===== config.mk =====
export PLATFORM = asap7
export DESIGN_NAME = wb_arbiter
export DESIGN_NICKNAME = d
export VERILOG_FILES = /design/src/rtl/wb_arbiter.sv
export SDC_FILE = /design/constraint.sdc
export NUM_CORES = 1
export LEC_CHECK = 0
export BUFFER_PORTS_ARGS = -buffer_cell BUFx2_ASAP7_75t_R
export CORE_MARGIN = 1.5
export CORE_UTILIZATION = 35
export CORNER = WC
export DETAILED_ROUTE_END_ITERATION = 12
export GPL_TIMING_DRIVEN = 0
export PLACE_DENSITY = 0.56
export RECOVER_POWER = 50
export SKIP_LAST_GASP = 1
export SYNTH_ARGS = -nofsm -noshare
export SYNTH_HDL_FRONTEND = slang
export SYNTH_SLANG_ARGS = --single-unit

===== constraint.sdc =====
# times in ps, capacitances in fF
create_clock -name clk -period 475 [get_ports clk]
set_input_delay 71.25 -clock clk [delete_from_list [all_inputs] [get_ports clk]]
set_output_delay 71.25 -clock clk [all_outputs]
set_load 0.5 [all_outputs]

===== src/rtl/wb_arbiter.sv =====
// rtl/wb_arbiter.sv - round-robin arbiter sharing one result bus among ALU, branch and load FIFOs
module wb_arbiter #(
  parameter int ROB_LOG = 4,
  parameter int DEPTH   = 2
) (
  input  logic                   clk,
  input  logic                   rst,
  input  logic                   rdy,
  input  logic                   flush,
  input  logic [2:0]             req_valid,
  output logic [2:0]             req_ready,
  input  logic [95:0]            req_value,
  input  logic [95:0]            req_toPC,
  input  logic [3*ROB_LOG-1:0]   req_RobId,
  output logic                   cdb_valid,
  output logic [31:0]            cdb_value,
  output logic [31:0]            cdb_toPC,
  output logic [ROB_LOG-1:0]     cdb_RobId,
  output logic [1:0]             cdb_src
);

  localparam int PW = (DEPTH > 1) ? $clog2(DEPTH) : 1;
  localparam int CW = PW + 1;
  localparam logic [CW-1:0] FULL = CW'(DEPTH);

  logic [31:0]         val_q [3][DEPTH];
  logic [31:0]         val_d [3][DEPTH];
  logic [31:0]         pc_q  [3][DEPTH];
  logic [31:0]         pc_d  [3][DEPTH];
  logic [ROB_LOG-1:0]  rid_q [3][DEPTH];
  logic [ROB_LOG-1:0]  rid_d [3][DEPTH];
  logic [PW-1:0]       wptr_q [3];
  logic [PW-1:0]       wptr_d [3];
  logic [PW-1:0]       rptr_q [3];
  logic [PW-1:0]       rptr_d [3];
  logic [CW-1:0]       cnt_q  [3];
  logic [CW-1:0]       cnt_d  [3];
  logic [1:0]          last_q, last_d;
  logic                cdb_valid_q, cdb_valid_d;
  logic [31:0]         cdb_value_q, cdb_value_d;
  logic [31:0]         cdb_toPC_q, cdb_toPC_d;
  logic [ROB_LOG-1:0]  cdb_RobId_q, cdb_RobId_d;
  logic [1:0]          cdb_src_q, cdb_src_d;

  logic [2:0]          nonempty;
  logic [2:0]          push;
  logic                pop_any;
  logic [1:0]          gnt;

  // (a + k) mod 3, used to walk the requesters starting after the last winner
  function automatic logic [1:0] wrap3(input logic [1:0] a, input int k);
    int s;
    s = int'(a) + k;
    return 2'(s % 3);
  endfunction

  // Ready depends only on registered occupancy, so a full FIFO refuses input even when popped
  always_comb begin
    nonempty = '0;
    req_ready = '0;
    push = '0;
    for (int i = 0; i < 3; i++) begin
      nonempty[i]  = (cnt_q[i] != '0);
      req_ready[i] = rst & rdy & ~flush & (cnt_q[i] != FULL);
      push[i]      = req_valid[i] & req_ready[i];
    end
  end

  // Round-robin pick: first non-empty FIFO after the most recently granted one
  always_comb begin
    gnt = 2'd0;
    pop_any = 1'b0;
    for (int k = 1; k <= 3; k++) begin
      if (!pop_any && nonempty[wrap3(last_q, k)]) begin
        gnt = wrap3(last_q, k);
        pop_any = 1'b1;
      end
    end
  end

  // Next state: flush clears queues and bus valid; otherwise rdy gates push, pop and bus update
  always_comb begin
    val_d = val_q;
    pc_d = pc_q;
    rid_d = rid_q;
    wptr_d = wptr_q;
    rptr_d = rptr_q;
    cnt_d = cnt_q;
    last_d = last_q;
    cdb_valid_d = cdb_valid_q;
    cdb_value_d = cdb_value_q;
    cdb_toPC_d = cdb_toPC_q;
    cdb_RobId_d = cdb_RobId_q;
    cdb_src_d = cdb_src_q;
    if (flush) begin
      for (int i = 0; i < 3; i++) begin
        wptr_d[i] = '0;
        rptr_d[i] = '0;
        cnt_d[i] = '0;
      end
      cdb_valid_d = 1'b0;
    end else if (rdy) begin
      for (int i = 0; i < 3; i++) begin
        if (push[i]) begin
          val_d[i][wptr_q[i]] = req_value[i*32 +: 32];
          pc_d[i][wptr_q[i]]  = req_toPC[i*32 +: 32];
          rid_d[i][wptr_q[i]] = req_RobId[i*ROB_LOG +: ROB_LOG];
          wptr_d[i] = wptr_q[i] + 1'b1;
        end
        cnt_d[i] = cnt_q[i] + CW'(push[i]) - CW'(pop_any && (gnt == 2'(i)));
      end
      if (pop_any) begin
        rptr_d[gnt] = rptr_q[gnt] + 1'b1;
        cdb_valid_d = 1'b1;
        cdb_value_d = val_q[gnt][rptr_q[gnt]];
        cdb_toPC_d = pc_q[gnt][rptr_q[gnt]];
        cdb_RobId_d = rid_q[gnt][rptr_q[gnt]];
        cdb_src_d = gnt;
        last_d = gnt;
      end else begin
        cdb_valid_d = 1'b0;
      end
    end
  end

  // State registers; last starts at 2 so requester 0 is searched first after reset
  always_ff @(posedge clk or negedge rst) begin
    if (!rst) begin
      for (int i = 0; i < 3; i++) begin
        for (int j = 0; j < DEPTH; j++) begin
          val_q[i][j] <= '0;
          pc_q[i][j] <= '0;
          rid_q[i][j] <= '0;
        end
        wptr_q[i] <= '0;
        rptr_q[i] <= '0;
        cnt_q[i] <= '0;
      end
      last_q <= 2'd2;
      cdb_valid_q <= 1'b0;
      cdb_value_q <= '0;
      cdb_toPC_q <= 32'hFFFF_FFFF;
      cdb_RobId_q <= '0;
      cdb_src_q <= 2'd0;
    end else begin
      val_q <= val_d;
      pc_q <= pc_d;
      rid_q <= rid_d;
      wptr_q <= wptr_d;
      rptr_q <= rptr_d;
      cnt_q <= cnt_d;
      last_q <= last_d;
      cdb_valid_q <= cdb_valid_d;
      cdb_value_q <= cdb_value_d;
      cdb_toPC_q <= cdb_toPC_d;
      cdb_RobId_q <= cdb_RobId_d;
      cdb_src_q <= cdb_src_d;
    end
  end

  assign cdb_valid = cdb_valid_q;
  assign cdb_value = cdb_value_q;
  assign cdb_toPC = cdb_toPC_q;
  assign cdb_RobId = cdb_RobId_q;
  assign cdb_src = cdb_src_q;

endmodule


==> reports/results.txt, run 1 <==
Outcome = finished with violations
Violated checks = max-slew violations, negative setup slack
Period utilization = 112%
Worst reg-to-reg setup slack = -57 ps
WP data arrival = 641 ps
Worst Setup Path Type = flop to flop
Actual slew at the worst max-slew pin = 430 ps
#FFs+latches synth = 492
Number of I/O port buffers = 282
Layout Skew = 20.1 ps
Final Slew Violations = 83
Startpoint kind of the worst setup timing path = flop
TritonCTS Buffers = 30
Cells after DPL = 3466
Critical path peak fanout = 10
Count of antenna-violating nets left after detailed routing = 0
Average wire length per cell after detail routing = 2.83 um
Effective utilization at floorplan = 35.4%
Netlist area before placement = 357 um2
Most numerous cell in the Yosys netlist = DFFASRHQNx1_ASAP7_75t_R
Top cell type's share of synthesized area = 52.2%
Via count = 30300
Routed wire length = 11800 um
Area leader, netlist = DFFASRHQNx1_ASAP7_75t_R
Vertical extent of the die = 34.9 um
Path type of the worst min-delay path = input pin to flop
1st-pass router iterations = 6
Crit path largest cell delay = 97 ps
Maximum operating frequency = 1880 MHz
TritonCTS clock tree = done
Final routed DRC violation total = 0
Die width = 34.9 um
Synth-to-layout area growth = 34.7%
Top flip-flop cell by instance count after synthesis = DFFASRHQNx1_ASAP7_75t_R
Worst Path Required = 583 ps
Post-Synthesis Cells = 2392
Count of yosys warnings during synthesis = 1
Critical Path Sink Type = flop
Number of global-route vias before repair = 27300
Power Dens Cells = 9160 nW/um2
Filler cell count = 5278
Total area of sequential cells = 187 um2
Top cells by count, synth = DFFASRHQNx1_ASAP7_75t_R, AO21x1_ASAP7_75t_R, NOR2x1_ASAP7_75t_R
Via density per instance = 7.29
Net total in the final layout = 4051
Setup repair after global routing missed its margin = yes
Hold Path Cell Cnt = 4
VDD IR-drop max = 5.36 mV
Number of top-level pins = 285
Count of cells along the worst register-to-register path = 10
Worst slew margin = -34.5%
CTS H-tree depth = 1
Area enclosed by the die boundary = 1220 um2
Clock transition at path regs = 25 ps
Worst setup path startpoint = cnt_q[1]$_DFFE_PN0P_
Area of the core region = 1010 um2
Number of standard cells in the layout, taps in and fillers out = 4156
Reg2reg start = cnt_q[1]$_DFFE_PN0P_
CP Cell Sequence = BUFx3, AND4x2, OR3x2, BUFx3, BUFx12f, BUFx6f, AND3x1, OR3x1, AO32x1, AOI21x1
DP HPWL = 8370 um
Sequential-to-total area share from yosys stat = 52.2%
TritonCTS Sinks = 492
Remaining global-route overflow = 0
FFs w/ async S/R, synth = 100%
Std-Cell Rows = 117
Area of the multi-input gates = 150 um2
Proportion of layout cells with a drive suffix above 1 = 39.4%
Reported max-cap violation count = 0
DR iter-0 viols = 655
Clk buf depth = 3
Synth unique cells = 33
Diodes inserted = 0
Root buffer cell = BUFx8_ASAP7_75t_R
Most area-consuming cells after synthesis = DFFASRHQNx1_ASAP7_75t_R, AO21x1_ASAP7_75t_R, NOR2x1_ASAP7_75t_R
Wire length of the first global-routing pass = 16700 um
Leakage = 5290 nW
Source-to-sink clock delay at the later pin of the worst-skew pair = 154 ps
Average instance area after synthesis = 0.149 um2
Maximum number of pins on one net before global-route repair = 71
Final number of hold-violating endpoints = 0
FF-to-FF End = cdb_toPC[7]$_DFFE_PN1P_
All-layer global routing usage = 10.9%
Crit path capture = cdb_toPC[7]$_DFFE_PN1P_
Routability congestion estimate = 0.594
Final Hold Slack = 7.38 ps
Count of endpoints failing setup in the final report = 308
Slowest stage cell on the critical path = DFFASRHQNx1_ASAP7_75t_R
Minimum setup slack in the final design = -57.5 ps
Most Frequent Cell on Critical Path = BUFx3_ASAP7_75t_R
Time the final worst path needs with I/O delays and setup = 532 ps
==> critical path, delay by kind of cell (launching register included) <==
kind / cells / cell delay [ps]
AOI/OAI and AO/OA: 2 / 70
buffers and inverters: 4 / 138
DFF: 1 / 97
and+or+nand+nor: 4 / 176
==> routing by layer <==
layer	GRT usage, %	routed length, um	part of all wire, %
M2	26.6	4380	37
M7	0	0	0
M3	22.3	5740	49
M4	2.62	1330	11
M5	2.04	321	2.7
M6	0	0	0
==> per-stage QoR <==
stage	power (mW)	area, um2	util, %	setup TNS [ps]	setup slack (ps)
4_1_cts	4.31	474	47.0	-3160	-55.7
3_3_place_gp	3.34	408	40.5	-1411070	-1909
5_1_grt	4.54	481	47.7	-7770	-64.1
2_1_floorplan	2.92	379	-	-355	-5.77
6_report	4.41	481	47.7	-5888	-57.5
3_5_place_dp	3.34	412	40.8	-91117	-243
==> worst min path at each step <==
| stage | from | endpoint | slack (ps) |
|---|---|---|---|
| after floorplan | rst | cdb_toPC[0]$_DFFE_PN1P_ | 28 |
| final | req_toPC[1] | pc_q[161]$_DFFE_PN0P_ | 7 |
| after global placement | cdb_src[1]$_DFFE_PN0P_ | cdb_src[1]$_DFFE_PN0P_ | 86 |
| after global routing | req_toPC[1] | pc_q[129]$_DFFE_PN0P_ | 0.4 |
| after detailed placement | cdb_src[1]$_DFFE_PN0P_ | cdb_src[1]$_DFFE_PN0P_ | 87 |
| after CTS | req_value[14] | val_q[174]$_DFFE_PN0P_ | 0.01 |
==> flip-flops by register name, indices dropped and copies added, names as in the netlist, 3 cells and up <==
name       cells
pc_q         192
val_q        192
cdb_toPC      32
cdb_value     32
rid_q         24
cnt_q          6
cdb_RobId      4
rptr_q         3
wptr_q         3
==> repair_timing <==
| action | in CTS | in global routing |
|---|---|---|
| cloned | 6 | 9 |
| pin swaps | 13 | 12 |
| endpoints found under the hold margin | 585 | 54 |
| setup endpoints to repair | 494 | 289 |
| hold buffers | 544 | 30 |
| setup buffers | 41 | 14 |
==> kinds of logic (layout without fill, tap and decap cells) <==
kind of cell / Yosys count / count (layout) / share of synthesized area, %
other cells: 1 / 492 / 0.0122
compound gates: 862 / 862 / 23.8
buf+inv: 306 / 1286 / 5.97
flops: 492 / 492 / 52.2
simple gates: 728 / 728 / 17.9
xor+xnor: 3 / 3 / 0.135
==> power by group <==
part	leakage, nW	internal (mW)	switching, mW	total [mW]
Combinational	3710	1.14	0.915	2.05
Clock	277	0.444	0.345	0.790
Sequential	1300	1.34	0.217	1.56
==> cells in the final DEF, fill, tap and decap left out, types with 69 or more instances in the layout <==
| cell | Yosys | final |
|---|---|---|
| OR3x1_ASAP7_75t_R | 74 | 74 |
| OA211x2_ASAP7_75t_R | 78 | 78 |
| AOI21x1_ASAP7_75t_R | 70 | 70 |
| OR2x2_ASAP7_75t_R | 69 | 69 |
| INVx1_ASAP7_75t_R | 82 | 80 |
| BUFx2_ASAP7_75t_R | 160 | 929 |
| DFFASRHQNx1_ASAP7_75t_R | 492 | 492 |
| AO21x1_ASAP7_75t_R | 483 | 483 |
| NOR2x1_ASAP7_75t_R | 415 | 414 |
| OA21x2_ASAP7_75t_R | 145 | 145 |
| TIEHIx1_ASAP7_75t_R | 1 | 492 |
| AO32x1_ASAP7_75t_R | 69 | 69 |
| BUFx3_ASAP7_75t_R | 53 | 80 |
| AND3x1_ASAP7_75t_R | 148 | 145 |
==> layout make-up <==
cell class	count	area share [%]
Buffer	215	5.37
Clock buffer	51	2.67
Clock inverter	4	0.0636
Inverter	83	0.767
Multi-Input combinational cell	1593	31.1
Sequential cell	492	38.8
Tap cell	293	1.78
Tie cell	492	4.47
Timing Repair Buffer	933	15.0
No activity file was read; power rests on OpenSTA's default activity.
==> run 2: changes to the inputs <==
--- a/config.mk
+++ b/config.mk
@@ -6,11 +6,13 @@
 export NUM_CORES = 1
 export LEC_CHECK = 0
 export BUFFER_PORTS_ARGS = -buffer_cell BUFx2_ASAP7_75t_R
+export CORE_ASPECT_RATIO = 1.2
 export CORE_MARGIN = 1.5
 export CORE_UTILIZATION = 35
 export CORNER = WC
 export DETAILED_ROUTE_END_ITERATION = 12
 export GPL_TIMING_DRIVEN = 0
+export HOLD_SLACK_MARGIN = 6.0
 export PLACE_DENSITY = 0.56
 export RECOVER_POWER = 50
 export SKIP_LAST_GASP = 1
==> run 2 against run 1 <==
The run still ends with max-slew violations, negative setup slack unresolved. Global-route usage is 0.40 points higher. Via count is 1.5% higher. Setup slack better by 4.5 ps. Non-clock buffer count is 80 higher. Cell count is 2.6% higher. Clock skew is 3.0 ps lower. Clock power is 5.4% lower. First-iteration DRC count is 5.6% lower. Sequential share of layout area is 0.91 points lower. Wire length is 3.2% higher. Critical path depth stayed put. Critical path type unchanged. Critical endpoint is now cdb_value[2]$_DFFE_PN0P_.
==> reports/results.txt, run 2 (synthesis results as in run 1) <==
Wire length on M2 = 4410 um (was 4380 um)
Synth-to-layout area growth = 38.0% (was 34.7%)
Source-to-sink clock delay at the later pin of the worst-skew pair = 153 ps (was 154 ps)
Net total in the final layout = 4131 (was 4051)
Die width = 32.2 um (was 34.9 um)
Path type of the worst min-delay path = input pin to flop (unchanged)
Worst Path Required = 586 ps (was 583 ps)
DR iter-0 viols = 618 (was 655)
Critical path peak fanout = 10 (unchanged)
Number of top-level pins = 285 (unchanged)
Time the final worst path needs with I/O delays and setup = 528 ps (was 532 ps)
Setup repair after global routing missed its margin = yes (unchanged)
Hold Path Cell Cnt = 4 (unchanged)
All-layer global routing usage = 11.3% (was 10.9%)
Critical Path Sink Type = flop (unchanged)
M3 wire len = 6260 um (was 5740 um)
Minimum setup slack in the final design = -52.9 ps (was -57.5 ps)
Number of standard cells in the layout, taps in and fillers out = 4265 (was 4156)
Pre-CTS setup slack = -298 ps (was -243 ps)
Area enclosed by the die boundary = 1220 um2 (about the same)
Wire length of the first global-routing pass = 17200 um (was 16700 um)
Actual slew at the worst max-slew pin = 523 ps (was 430 ps)
Violated checks = max-slew violations, negative setup slack (unchanged)
Commonest non-fill, non-tap cells in the layout = BUFx2_ASAP7_75t_R, DFFASRHQNx1_ASAP7_75t_R, TIEHIx1_ASAP7_75t_R (unchanged)
Maximum number of pins on one net before global-route repair = 75 (was 71)
Final Slew Violations = 314 (was 83)
Crit path largest cell delay = 96 ps (was 97 ps)
Count of antenna-violating nets left after detailed routing = 0 (unchanged)
Proportion of layout cells with a drive suffix above 1 = 41.1% (was 39.4%)
Worst path top cell family by delay = simple AND/OR/NAND/NOR gates (unchanged)
Leakage = 5610 nW (was 5290 nW)
Top Registers = pc_q: 192 flops, val_q: 192 flops (unchanged)
Number of global-route vias before repair = 28200 (was 27300)
Root buffer cell = BUFx8_ASAP7_75t_R (unchanged)
TritonCTS Buffers = 30 (unchanged)
Via count = 30800 (was 30300)
Clock transition at path regs = 24 ps (was 25 ps)
TritonCTS Sinks = 492 (unchanged)
Post-Route Setup TNS = -6018 ps (was -5888 ps)
Routability congestion estimate = 0.582 (was 0.594)
Vertical extent of the die = 38.0 um (was 34.9 um)
Worst Setup Path Type = flop to flop (unchanged)
Detailed-routed wire length on M4 = 1170 um (was 1330 um)
Final routed DRC violation total = 0 (unchanged)
CP Cell Sequence = BUFx6f, AND4x2, OR3x2, BUFx6f, BUFx12f, BUFx12f, AND3x1, OR3x1, AO32x1, AOI21x1 (was BUFx3, AND4x2, OR3x2, BUFx3, BUFx12f, BUFx6f, AND3x1, OR3x1, AO32x1, AOI21x1)
Worst slew margin = -63.5% (was -34.5%)
Most common cell after layout, fill and taps aside = BUFx2_ASAP7_75t_R (unchanged)
Layout Skew = 17.1 ps (was 20.1 ps)
Number of I/O port buffers = 282 (unchanged)
TritonCTS clock tree = done (unchanged)
Count of endpoints failing setup in the final report = 216 (was 308)
Outcome = finished with violations (unchanged)
Period utilization = 111% (was 112%)
Clk buf depth = 3 (unchanged)
VDD IR-drop max = 3.68 mV (was 5.36 mV)
Effective utilization at floorplan = 35.2% (was 35.4%)
Area of the core region = 1010 um2 (about the same)
Cells after DPL = 3497 (was 3466)
CTS H-tree depth = 1 (unchanged)
1st-pass router iterations = 4 (was 6)
Average wire length per cell after detail routing = 2.85 um (was 2.83 um)
Startpoint kind of the worst setup timing path = flop (unchanged)
Count of cells along the worst register-to-register path = 10 (unchanged)
Routed wire length = 12100 um (was 11800 um)
Remaining global-route overflow = 0 (unchanged)
Reported max-cap violation count = 0 (unchanged)
Final Hold Slack = 13.1 ps (was 7.38 ps)
Cell depth of the worst setup path = 10 (unchanged)
DP HPWL = 8490 um (was 8370 um)
Diodes inserted = 0 (unchanged)
Worst Path Buf+Inv = 4 (unchanged)
Power Dens Cells = 8930 nW/um2 (was 9160 nW/um2)
Std-Cell Rows = 129 (was 117)
WP data arrival = 639 ps (was 641 ps)
Slowest stage cell on the critical path = DFFASRHQNx1_ASAP7_75t_R (unchanged)
Via density per instance = 7.21 (was 7.29)
Maximum operating frequency = 1890 MHz (was 1880 MHz)
Final number of hold-violating endpoints = 0 (unchanged)
## run 2: cell types whose count changed in the layout (fill, tap and decap cells not counted), moves of 6 or more
cell,previous run,this run
NOR2x1_ASAP7_75t_R,414,398
INVx4_ASAP7_75t_R,1,7
BUFx4f_ASAP7_75t_R,41,35
BUFx6f_ASAP7_75t_R,68,60
NOR2x2_ASAP7_75t_R,1,17
BUFx2_ASAP7_75t_R,929,989
BUFx12f_ASAP7_75t_R,26,54
## run 2: final cells by class
type / instances / area, um2
plain buffers: 216 / 28.5
clock buffers: 40 / 10.7
clock inverters: 14 / 1.53
fillers: 5321 / 521
inverters: 83 / 3.70
multi-input cells: 1593 / 151
flip-flops and latches: 492 / 187
well taps: 323 / 9.42
tie cells: 492 / 21.5
repair buffers: 1012 / 80.1
## run 2: layer usage
| layer | global-route usage, % | part of all wire (%) | vias to the layer above |
|---|---|---|---|
| M1 | - | - | 10800 |
| M2 | 25.9 | 36 | 17500 |
| M3 | 25.0 | 52 | 2195 |
| M4 | 2.10 | 9.6 | 255 |
| M5 | 1.93 | 2.6 | 2 |
| M6 | 0 | 0 | 0 |
| M7 | 0 | 0 | - |
## run 2: repair_timing
| item | 4_1_cts | 5_1_grt |
|---|---|---|
| pin swaps | 19 | 16 |
| cloned | 12 | 15 |
| hold buffers | 631 | 4 |
| setup buffers | 43 | 19 |
| endpoints found under the hold margin | 655 | 6 |
| setup endpoints to repair | 494 | 358 |
## run 2: worst paths after layout
check	startpoint	to	slack (ps)
worst max-delay path	cnt_q[0]$_DFFE_PN0P_	cdb_value[2]$_DFFE_PN0P_	-53
worst min-delay path	req_value[83]	val_q[19]$_DFFE_PN0P_	13
worst max register to register	cnt_q[0]$_DFFE_PN0P_	cdb_value[2]$_DFFE_PN0P_	-53
worst min register to register	cdb_src[1]$_DFFE_PN0P_	cdb_src[1]$_DFFE_PN0P_	97
max in group asynchronous	rst	cdb_toPC[22]$_DFFE_PN1P_	97
min in group asynchronous	rst	pc_q[84]$_DFFE_PN0P_	45
## run 2: where the power goes
| group | internal (mW) | switching [mW] | total (mW) |
|---|---|---|---|
| combinational | 1.16 | 0.928 | 2.09 |
| clock | 0.388 | 0.358 | 0.747 |
| sequential | 1.34 | 0.220 | 1.57 |
| total | 2.89 | 1.51 | 4.40 |
## run 2: through the flow
step	total power, mW	cell area, um2	utilization, %
after floorplan	2.92	379	-
after global placement	3.34	409	40.4
after detailed placement	3.34	413	40.8
after CTS	4.37	485	47.8
after global routing	4.54	493	48.6
final	4.40	493	48.6
## run 2: worst reg2reg max path: stages (launching register included)
cell	delay [ps]
DFFASRHQNx1_ASAP7_75t_R	96
BUFx6f_ASAP7_75t_R	37
AND4x2_ASAP7_75t_R	33
OR3x2_ASAP7_75t_R	68
BUFx6f_ASAP7_75t_R	37
BUFx12f_ASAP7_75t_R	31
BUFx12f_ASAP7_75t_R	40
AND3x1_ASAP7_75t_R	27
OR3x1_ASAP7_75t_R	47
AO32x1_ASAP7_75t_R	50
AOI21x1_ASAP7_75t_R	19
==> run 3: changes to the inputs <==
--- a/config.mk
+++ b/config.mk
@@ -6,7 +6,8 @@
 export NUM_CORES = 1
 export LEC_CHECK = 0
 export BUFFER_PORTS_ARGS = -buffer_cell BUFx2_ASAP7_75t_R
-export CORE_ASPECT_RATIO = 1.2
+export CAP_MARGIN = 20
+export CORE_ASPECT_RATIO = 0.7
 export CORE_MARGIN = 1.5
 export CORE_UTILIZATION = 35
 export CORNER = WC
@@ -15,6 +16,7 @@
 export HOLD_SLACK_MARGIN = 6.0
 export PLACE_DENSITY = 0.56
 export RECOVER_POWER = 50
+export REMOVE_ABC_BUFFERS = 1
 export SKIP_LAST_GASP = 1
 export SYNTH_ARGS = -nofsm -noshare
 export SYNTH_HDL_FRONTEND = slang
==> run 3 against run 2 <==
The flow still finishes with violations (max-slew violations, negative setup slack). Setup slack lost 67 ps. Combinational power up 22%. Total power is 10% higher. Cell count grew 2.5%. Worst hold slack better by 2.4 ps. Wire length increased by 2.6%. Sequential share of layout area fell by 2.9 points. Critical path type unchanged. Fmax down 11%. Flip-flop and latch count unchanged. Largest cell class unchanged. Register-to-register slack got worse by 67 ps. Sequential power about the same.
==> reports/results.txt, run 3 (synthesis results as in run 1) <==
Reported max-cap violation count = 0 (unchanged)
Path type of the worst min-delay path = input pin to flop (unchanged)
Count of cells along the worst register-to-register path = 14 (was 10)
Number of I/O port buffers = 284 (was 282)
Power Dens Cells = 9080 nW/um2 (was 8930 nW/um2)
FF-to-FF End = cdb_RobId[3]$_DFFE_PN0P_ (was cdb_value[2]$_DFFE_PN0P_)
VDD IR-drop max = 5.66 mV (was 3.68 mV)
Switching part of the total = 33.7% (was 34.2%)
Placed cell areas = 425 um2 (was 413 um2)
Synth-to-layout area growth = 49.4% (was 38.0%)
Number of top-level pins = 285 (unchanged)
Maximum number of pins on one net before global-route repair = 69 (was 75)
Critical path peak fanout = 7 (was 10)
Setup repair after global routing missed its margin = yes (unchanged)
Worst Path Required = 589 ps (was 586 ps)
Diodes inserted = 0 (unchanged)
Commonest non-fill, non-tap cells in the layout = BUFx2_ASAP7_75t_R, DFFASRHQNx1_ASAP7_75t_R, TIEHIx1_ASAP7_75t_R (unchanged)
Remaining global-route overflow = 0 (unchanged)
Worst Setup Path Type = flop to flop (unchanged)
Maximum operating frequency = 1680 MHz (was 1890 MHz)
P_int = 3.20 mW (was 2.89 mW)
Area of the core region = 1010 um2 (about the same)
Routability congestion estimate = 0.535 (was 0.582)
Global Route M4 Usage = 2.85% (was 2.10%)
Vertical extent of the die = 29.7 um (was 38.0 um)
All-layer global routing usage = 11.4% (was 11.3%)
Proportion of layout cells with a drive suffix above 1 = 45.1% (was 41.1%)
Top Registers = pc_q: 192 flops, val_q: 192 flops (unchanged)
Die width = 41.2 um (was 32.2 um)
Final Slew Violations = 110 (was 314)
Wire length of the first global-routing pass = 17500 um (was 17200 um)
Count of endpoints failing setup in the final report = 550 (was 216)
GR M3 Demand/Resource = 23.5% (was 25.0%)
Period utilization = 125% (was 111%)
DR iter-0 viols = 681 (was 618)
Cell area after layout = 534 um2 (was 493 um2)
Share of total power in the clock network = 15.0% (was 17.0%)
Outcome = finished with violations (unchanged)
M2 usage = 27.2% (was 25.9%)
Time the final worst path needs with I/O delays and setup = 595 ps (was 528 ps)
Count of antenna-violating nets left after detailed routing = 0 (unchanged)
GRT Max-Usage Layer = M2 (unchanged)
Hold Path Cell Cnt = 4 (unchanged)
Violated checks = max-slew violations, negative setup slack (unchanged)
TritonCTS clock tree = done (unchanged)
Via count = 32200 (was 30800)
Final routed DRC violation total = 0 (unchanged)
Minimum setup slack in the final design = -120 ps (was -52.9 ps)
1st-pass router iterations = 4 (unchanged)
Clk buf depth = 3 (unchanged)
Std-Cell Rows = 98 (was 129)
Clock transition at path regs = 28 ps (was 24 ps)
Worst-case hold path end point = wptr_q[1]$_DFFE_PN0P_ (was val_q[19]$_DFFE_PN0P_)
Worst slew margin = -49.6% (was -63.5%)
Actual slew at the worst max-slew pin = 479 ps (was 523 ps)
Source-to-sink clock delay at the later pin of the worst-skew pair = 152 ps (was 153 ps)
Final number of hold-violating endpoints = 0 (unchanged)
Most common cell after layout, fill and taps aside = BUFx2_ASAP7_75t_R (unchanged)
TritonCTS Buffers = 28 (was 30)
Critical Path Sink Type = flop (unchanged)
Share of total power in combinational logic = 52.8% (was 47.5%)
TritonCTS Sinks = 492 (unchanged)
Via density per instance = 7.36 (was 7.21)
Leakage = 7250 nW (was 5610 nW)
Register share of total power = 32.3% (was 35.6%)
Net total in the final layout = 4315 (was 4131)
Layout Skew = 19.5 ps (was 17.1 ps)
Reg2reg start = cnt_q[4]$_DFFE_PN0P_ (was cnt_q[0]$_DFFE_PN0P_)
Startpoint kind of the worst setup timing path = flop (unchanged)
Routed wire length = 12500 um (was 12100 um)
Area enclosed by the die boundary = 1220 um2 (about the same)
Effective utilization at floorplan = 35.4% (was 35.2%)
Number of global-route vias before repair = 28900 (was 28200)
Net switching power figure = 1.63 mW (was 1.51 mW)
WP data arrival = 709 ps (was 639 ps)
DP HPWL = 7360 um (was 8490 um)
Worst reg-to-reg setup slack = -120 ps (was -53 ps)
Root buffer cell = BUFx8_ASAP7_75t_R (unchanged)
Pre-CTS setup slack = -286 ps (was -298 ps)
Hold path startpoint = flush (was req_value[83])
CTS H-tree depth = 1 (unchanged)
Average wire length per cell after detail routing = 2.85 um (about the same)
run 3: cell count changes in the layout (fill, tap and decap cells not counted), moves of 4 or more:
| cell | delta |
|---|---|
| NOR2x1_ASAP7_75t_R | -55 |
| BUFx8_ASAP7_75t_R | +5 |
| BUFx3_ASAP7_75t_R | -43 |
| AND3x4_ASAP7_75t_R | +4 |
| BUFx2_ASAP7_75t_R | +87 |
| NOR2x2_ASAP7_75t_R | +55 |
| BUFx6f_ASAP7_75t_R | +18 |
| BUFx4f_ASAP7_75t_R | -15 |
| INVx4_ASAP7_75t_R | -6 |
| BUFx16f_ASAP7_75t_R | +11 |
| BUFx12f_ASAP7_75t_R | +113 |
| BUFx4_ASAP7_75t_R | +8 |
run 3: layout make-up:
| class | count | area, um2 |
|---|---|---|
| timing repair buffer | 1414 | 148 |
| inverter | 83 | 3.70 |
| tie | 492 | 21.5 |
| clock inverter | 5 | 0.875 |
| tap | 246 | 7.17 |
| sequential | 492 | 187 |
| clock buffer | 45 | 10.9 |
| fill | 4792 | 475 |
| multi-input combinational | 1593 | 155 |
run 3: critical path, cell delays in order (launching register included):
cell	delay [ps]
DFFASRHQNx1_ASAP7_75t_R	93
BUFx3_ASAP7_75t_R	34
AND4x2_ASAP7_75t_R	62
AO21x2_ASAP7_75t_R	48
NOR2x2_ASAP7_75t_R	22
BUFx2_ASAP7_75t_R	34
BUFx6f_ASAP7_75t_R	27
BUFx12f_ASAP7_75t_R	25
BUFx12f_ASAP7_75t_R	25
BUFx12f_ASAP7_75t_R	27
BUFx12f_ASAP7_75t_R	29
BUFx12f_ASAP7_75t_R	28
OA21x2_ASAP7_75t_R	26
AO32x1_ASAP7_75t_R	48
AOI21x1_ASAP7_75t_R	20
run 3: power groups by stage:
stage	Clock, mW	Combinational [mW]	Sequential (mW)
after CTS	0.730	2.42	1.55
final	0.724	2.56	1.56
after floorplan	0	1.37	1.53
after detailed placement	0	1.92	1.57
after global routing	0.760	2.65	1.58
after global placement	0	1.51	1.56
run 3: per-layer routing:
layer,wire (um),part of all wire (%)
M2,4260,34
M3,6130,49
M4,1680,13
M5,388,3.1
M6,4,0.032
M7,0,0
run 3: worst max-delay path by stage:
stage / from / to
floorplan: cnt_q[4]$_DFFE_PN0P_ / cdb_RobId[0]$_DFFE_PN0P_
global placement: rst / pc_q[39]$_DFFE_PN0P_
detailed placement: flush / pc_q[44]$_DFFE_PN0P_
CTS: cnt_q[1]$_DFFE_PN0P_ / cdb_toPC[24]$_DFFE_PN1P_
global route: cnt_q[4]$_DFFE_PN0P_ / cdb_toPC[21]$_DFFE_PN1P_
finish: cnt_q[4]$_DFFE_PN0P_ / cdb_RobId[3]$_DFFE_PN0P_
run 3: stage by stage:
| step | util (%) | TNS [ps] | power [mW] | std cells | hold WS (ps) |
|---|---|---|---|---|---|
| 2_1_floorplan | - | -314546 | 2.90 | 2660 | 28.4 |
| 3_3_place_gp | 38.6 | -1863600 | 3.08 | 3190 | 83.8 |
| 3_5_place_dp | 42.1 | -60145 | 3.49 | 3387 | 84.6 |
| 4_1_cts | 51.4 | -9305 | 4.69 | 4274 | 6.08 |
| 5_1_grt | 52.9 | -26641 | 4.99 | 4370 | 8.26 |
| 6_report | 52.9 | -24540 | 4.84 | 4370 | 15.5 |
run 3: what timing repair did:
action / in CTS / in global routing
pin swaps: 63 / 33
cloned: 39 / 23
hold buffers: 649 / 6
setup endpoints to repair: 389 / 418
endpoints found under the hold margin: 465 / 7
setup buffers: 192 / 80
